===== src/rtl/fifo_stream_drain.sv =====
// fifo_stream_drain
//   Read-side consumer of the CDC FIFO. It waits for the FIFO pre-fill flag,
//   then pops the show-ahead FIFO and re-emits the data as a valid/ready
//   stream framed into FRAME_LEN-beat bursts (m_last on the final beat).
//
// Ports
//   clk, rstn              read-domain clock, async active-low reset
//   enable                 permits starting / continuing frames
//   fifo_empty             FIFO empty flag
//   fifo_rd_data           show-ahead FIFO head (valid when !fifo_empty)
//   fifo_prefill           FIFO pre-fill reached (already synchronised)
//   fifo_rd_en             pop strobe (combinational)
//   m_valid/m_data/m_last  output stream (registered)
//   m_ready                downstream ready
//   busy                   state != IDLE (combinational)
//   frame_done             pulse when a last beat is accepted downstream
//   frame_cnt              completed frames, wraps
//   underrun_cnt           starved STREAM cycles, saturates
//
// state  | meaning
// IDLE   | waiting for enable && fifo_prefill
// STREAM | popping FIFO into the skid buffer, framing beats
// FLUSH  | frame finished with enable low; draining skid buffer

module fifo_stream_drain #(
  parameter int DATA_WIDTH = 8,
  parameter int FRAME_LEN  = 16,
  parameter int BEAT_W     = $clog2(FRAME_LEN + 1),
  parameter int CNT_W      = 16
) (
  input  logic                  clk,
  input  logic                  rstn,
  input  logic                  enable,
  input  logic                  fifo_empty,
  input  logic [DATA_WIDTH-1:0] fifo_rd_data,
  input  logic                  fifo_prefill,
  output logic                  fifo_rd_en,
  output logic                  m_valid,
  output logic [DATA_WIDTH-1:0] m_data,
  output logic                  m_last,
  input  logic                  m_ready,
  output logic                  busy,
  output logic                  frame_done,
  output logic [CNT_W-1:0]      frame_cnt,
  output logic [CNT_W-1:0]      underrun_cnt
);

  typedef enum logic [1:0] {IDLE, STREAM, FLUSH} state_t;

  localparam logic [BEAT_W-1:0] LAST_BEAT = BEAT_W'(FRAME_LEN - 1);

  state_t                state, state_nxt;
  logic [BEAT_W-1:0]     beat;
  logic [1:0]            occ, occ_nxt;
  logic [DATA_WIDTH-1:0] d1;
  logic                  l1;
  logic                  pop, accept, last_tag;

  assign pop      = fifo_rd_en;
  assign accept   = m_valid && m_ready;
  assign last_tag = (beat == LAST_BEAT);
  assign occ_nxt  = occ + {1'b0, pop} - {1'b0, accept};

  // State register
  always_ff @(posedge clk or negedge rstn) begin
    if (!rstn) state <= IDLE;
    else       state <= state_nxt;
  end

  // Next-state logic
  always_comb begin
    state_nxt = state;
    case (state)
      IDLE:   if (enable && fifo_prefill) state_nxt = STREAM;
      // Only the last pop of a frame may leave STREAM, so frames are never cut.
      STREAM: if (pop && last_tag && !enable) state_nxt = FLUSH;
      FLUSH:  if (occ == 2'd0) state_nxt = IDLE;
      default: state_nxt = IDLE;
    endcase
  end

  // Combinational outputs
  always_comb begin
    fifo_rd_en = (state == STREAM) && !fifo_empty && (occ != 2'd2);
    busy       = (state != IDLE);
  end

  // Beat counter; held at zero in IDLE so every STREAM entry starts a frame.
  always_ff @(posedge clk or negedge rstn) begin
    if (!rstn) begin
      beat <= '0;
    end else if (state == IDLE) begin
      beat <= '0;
    end else if (pop) begin
      beat <= last_tag ? '0 : beat + BEAT_W'(1);
    end
  end

  // Two-entry skid buffer. Entry 0 is the head and drives m_data/m_last
  // directly so they hold steady under back-pressure.
  always_ff @(posedge clk or negedge rstn) begin
    if (!rstn) begin
      occ     <= 2'd0;
      m_valid <= 1'b0;
      m_data  <= '0;
      m_last  <= 1'b0;
      d1      <= '0;
      l1      <= 1'b0;
    end else begin
      occ     <= occ_nxt;
      m_valid <= (occ_nxt != 2'd0);
      case ({pop, accept})
        2'b10: begin
          if (occ == 2'd0) begin
            m_data <= fifo_rd_data;
            m_last <= last_tag;
          end else begin
            d1 <= fifo_rd_data;
            l1 <= last_tag;
          end
        end
        2'b01: begin
          m_data <= d1;
          m_last <= l1;
        end
        // Push and accept together only happen with one entry held
        // (pop needs occ<2, accept needs occ>0), so the head is replaced.
        2'b11: begin
          m_data <= fifo_rd_data;
          m_last <= last_tag;
        end
        default: ;
      endcase
    end
  end

  // Frame completion and underrun statistics
  always_ff @(posedge clk or negedge rstn) begin
    if (!rstn) begin
      frame_done   <= 1'b0;
      frame_cnt    <= '0;
      underrun_cnt <= '0;
    end else begin
      frame_done <= accept && m_last;
      if (accept && m_last) frame_cnt <= frame_cnt + CNT_W'(1);
      if ((state == STREAM) && fifo_empty && (occ == 2'd0) && (underrun_cnt != '1))
        underrun_cnt <= underrun_cnt + CNT_W'(1);
    end
  end

endmodule

===== config.mk =====
export PLATFORM = ihp-sg13g2
export DESIGN_NAME = fifo_stream_drain
export DESIGN_NICKNAME = d
export VERILOG_FILES = /design/src/rtl/fifo_stream_drain.sv
export SDC_FILE = /design/constraint.sdc
export NUM_CORES = 1
export LEC_CHECK = 0
export ABC_CLOCK_PERIOD_IN_PS = 3500
export BUFFER_PORTS_ARGS = -buffer_cell sg13g2_buf_2
export CAP_MARGIN = 20
export CORE_MARGIN = 35
export CORE_UTILIZATION = 59
export CTS_CLUSTER_DIAMETER = 150
export DETAILED_ROUTE_END_ITERATION = 8
export PLACE_DENSITY = 0.95
export SLEW_MARGIN = 20
export SYNTH_ARGS = -nofsm -noshare
export SYNTH_HDL_FRONTEND = slang
export SYNTH_SLANG_ARGS = --single-unit

===== constraint.sdc =====
create_clock -name clk -period 3.5 [get_ports clk]
set_input_delay 0.7 -clock clk [delete_from_list [all_inputs] [get_ports clk]]
set_output_delay 0.7 -clock clk [all_outputs]
set_load 0.05 [all_outputs]

==> results.sh <==
export IMPL_status="finished, violations left"
export IMPL_violations="max-fanout violations"
export IMPL_ios=59
export IMPL_clock_power_share_pct=21.8
export IMPL_start_util_pct=61.9
export IMPL_ctsHoldBuffers=0
export IMPL_start_kind="input pin"
export IMPL_crit_path_frequent_cell="buf_2"
export IMPL_clkLatencyLatePin_ns=0.33
export IMPL_setup_viol=0
export IMPL_numClockSinks=61
export IMPL_design_area_mm2=0.00588
export IMPL_arrival_ns=1.27
export IMPL_rr_startpoint="state[0]"
export IMPL_n_antenna_cell=0
export IMPL_drt_total_wl_um=9260
export IMPL_grt_pass1_vias=1982
export IMPL_cp_data_required_time_ns=2.80
export IMPL_ys_seq_area_share_pct=60.8
export IMPL_num_tap_cells=0
export IMPL_worst_slew_pin_slew_ns=0.277
export IMPL_maxCapViolations=0
export IMPL_row_count=23
export IMPL_ant_nets=0
export IMPL_place_gp_congestion=0.520
export IMPL_wire_per_inst_um=27.4
export IMPL_max_freq_mhz=508
export IMPL_crit_slowest_cell="nor3_2"
export IMPL_crit_buf_inv=2
export IMPL_via_per_inst=5.98
export IMPL_nets=351
export IMPL_crit_start="fifo_empty"
export IMPL_p_leak_nw=170
export IMPL_grt_usage_pct=4.95
export IMPL_relSlewSlack_pct=89.0
export IMPL_power_switching_uw=686
export IMPL_drv_fanout=1
export IMPL_grt_antenna_before_repair=0
export IMPL_crit_path_max_incr_delay_ns=0.25
export IMPL_fin_skew_ns=0.00803
export IMPL_p_per_area_mw_per_mm2=415
export IMPL_cts_clk_slew_worst_paths_ns=0.03
export IMPL_ys_warn_count=1
export IMPL_swShare_pct=28.2
export IMPL_cts_tree="built"
export IMPL_clk_path_buf_depth=2
export IMPL_area_growth_syn_to_layout_pct=19.6
export IMPL_grt_pass1_wl_um=13700
export IMPL_ys_types=28
export IMPL_dpl_hpwl_um=7330
export IMPL_ir_worst_vdd_v=0.00476
export IMPL_seq_power_share_pct=54.1
export IMPL_cts_setup_buffers=0
export IMPL_die_area_mm2=0.0260
export IMPL_overflow=0
export IMPL_hold_start="beat[4]"
export IMPL_slew_viol_final=0
export IMPL_dr_first_iter_drc_count=119
export IMPL_finalCriticalPeriod_ns=1.97
export IMPL_die_w_um=161
export IMPL_cts_made_buffers=17
export IMPL_critical_path_class="input pin to output port"
export IMPL_synth_fp_nets=267
export IMPL_synth_seq_cells=61
export IMPL_die_h_um=161
export IMPL_path_max_fanout=8
export IMPL_firstDrtPassIters=4
export IMPL_cts_resized_gates=0
export IMPL_rsz0062_at_grt="no"
export IMPL_cp_end_kind="output port"
export IMPL_finalCritPeriodShare_pct=56.3
export IMPL_final_cell_mix="61 x dfrbpq_1, 58 x buf_2, 26 x nand2_1"
export IMPL_synth_area_mm2=0.00491
export IMPL_intPower_mw=1.75
export IMPL_root_buffer="buf_4"
export IMPL_hold_violations=0
export IMPL_path_cells="buf_2 > nor3_2 > buf_2"
export IMPL_drive_above_1_share_pct=23.7
export IMPL_setup_tns_ns=0
export IMPL_synthCells=253
export IMPL_min_path_type="flip-flop to flip-flop"
export IMPL_port_buffers=58
export IMPL_coreArea_mm2=0.00793
export IMPL_comb_power_share_pct=24.1
export IMPL_drc=0
export IMPL_critPathTopFamily="buffers and inverters"
export IMPL_avgSynthCellArea_um2=19.4
export IMPL_final_common_cell="dfrbpq_1"
export IMPL_vias=2021
export IMPL_grt_max_degree=17
export IMPL_place_area_mm2=0.00547
export IMPL_ctsHtreeMaxLevel=4
## stage by stage
step | setup slack, ns | hold slack [ns] | utilization [%] | total power [mW] | std cells
after floorplan | 1.71 | 0.250 | - | 1.72 | 253
after global placement | 1.57 | 0.261 | 68.9 | 1.89 | 318
after detailed placement | 1.53 | 0.269 | 68.9 | 1.91 | 318
after CTS | 1.53 | 0.278 | 74.1 | 2.45 | 338
after global routing | 1.47 | 0.290 | 74.1 | 2.54 | 338
final | 1.53 | 0.277 | 74.1 | 2.44 | 338
## Yosys cell counts
| master | n | area (um^2) |
|---|---|---|
| xor2_1 | 6 | 87.1 |
| a22oi_1 | 10 | 108 |
| nand3_1 | 10 | 90.7 |
| nor2_2 | 1 | 10.9 |
| inv_1 | 17 | 92.5 |
| buf_8 | 1 | 23.6 |
| dfrbpq_1 | 61 | 2990 |
| nor4_2 | 1 | 21.8 |
| and2_1 | 6 | 54.4 |
| nor2b_1 | 3 | 27.2 |
| xnor2_1 | 23 | 334 |
| nand4_1 | 6 | 65.3 |
| or2_1 | 3 | 27.2 |
| nor4_1 | 1 | 10.9 |
| nand2b_1 | 3 | 27.2 |
| o21ai_1 | 18 | 163 |
| or4_1 | 2 | 29.0 |
| nor3_1 | 3 | 27.2 |
| nor3_2 | 3 | 49.0 |
| buf_2 | 3 | 27.2 |
| nand3b_1 | 3 | 38.1 |
| a21oi_1 | 11 | 99.8 |
| and4_1 | 3 | 43.5 |
| mux2_1 | 4 | 72.6 |
| nor2_1 | 19 | 138 |
| and3_1 | 4 | 50.8 |
| nand2_1 | 26 | 189 |
| buf_1 | 2 | 14.5 |
## kinds of logic (layout without fill, tap and decap cells)
| logic type | count (synthesis) | after routing | share of synthesized area, % |
|---|---|---|---|
| buffers and inverters | 23 | 108 | 3.21 |
| AND/OR/NAND/NOR | 97 | 97 | 18.3 |
| AO/OA/AOI/OAI | 39 | 39 | 7.57 |
| multiplexers | 4 | 4 | 1.48 |
| XOR/XNOR | 29 | 29 | 8.57 |
| flip-flops | 61 | 61 | 60.8 |
## routing by layer
layer   wire length (um)  GRT usage (%)
Metal2              5070           12.4
Metal3              4030           7.88
Metal4               162              0
Metal5                 0              0
## power by group through the flow
stage / sequential, mW / clock (mW) / combinational [mW]
after global placement: 1.32 / 0 / 0.568
after global routing: 1.33 / 0.572 / 0.633
after detailed placement: 1.32 / 0 / 0.590
after floorplan: 1.49 / 0 / 0.234
final: 1.32 / 0.532 / 0.587
after CTS: 1.32 / 0.543 / 0.592
## state kept, by name, summed over array words and instances, names as in the netlist
register	cells
l1	1
state	2
underrun_cnt	16
m_last	1
frame_done	1
beat	5
frame_cnt	16
m_valid	1
m_data	8
occ	2
d1	8
## worst min-delay path, stage by stage, from the launching register on
cell and delay [ns]:
dfrbpq_1 0.18, nand2_1 0.04, a21oi_1 0.03
## cell type report
class / instances / area [um^2]
sequential: 61 / 2990
fill: 335 / 2050
multi-input combinational: 169 / 1770
timing repair buffer: 71 / 621
clock buffer: 17 / 392
inverter: 17 / 92.5
clock inverter: 3 / 16.3
## final timing paths
kind,to,slack (ns),cells after the start
setup / recovery,fifo_rd_en,1.53,3
hold / removal,beat[4],0.28,2
setup reg to reg,m_data[3],1.99,6
hold reg to reg,beat[4],0.28,2
max in group asynchronous,frame_cnt[15],2.16,4
min in group asynchronous,d1[6],0.61,1
Note: power is estimated with default switching activity, not from simulation.
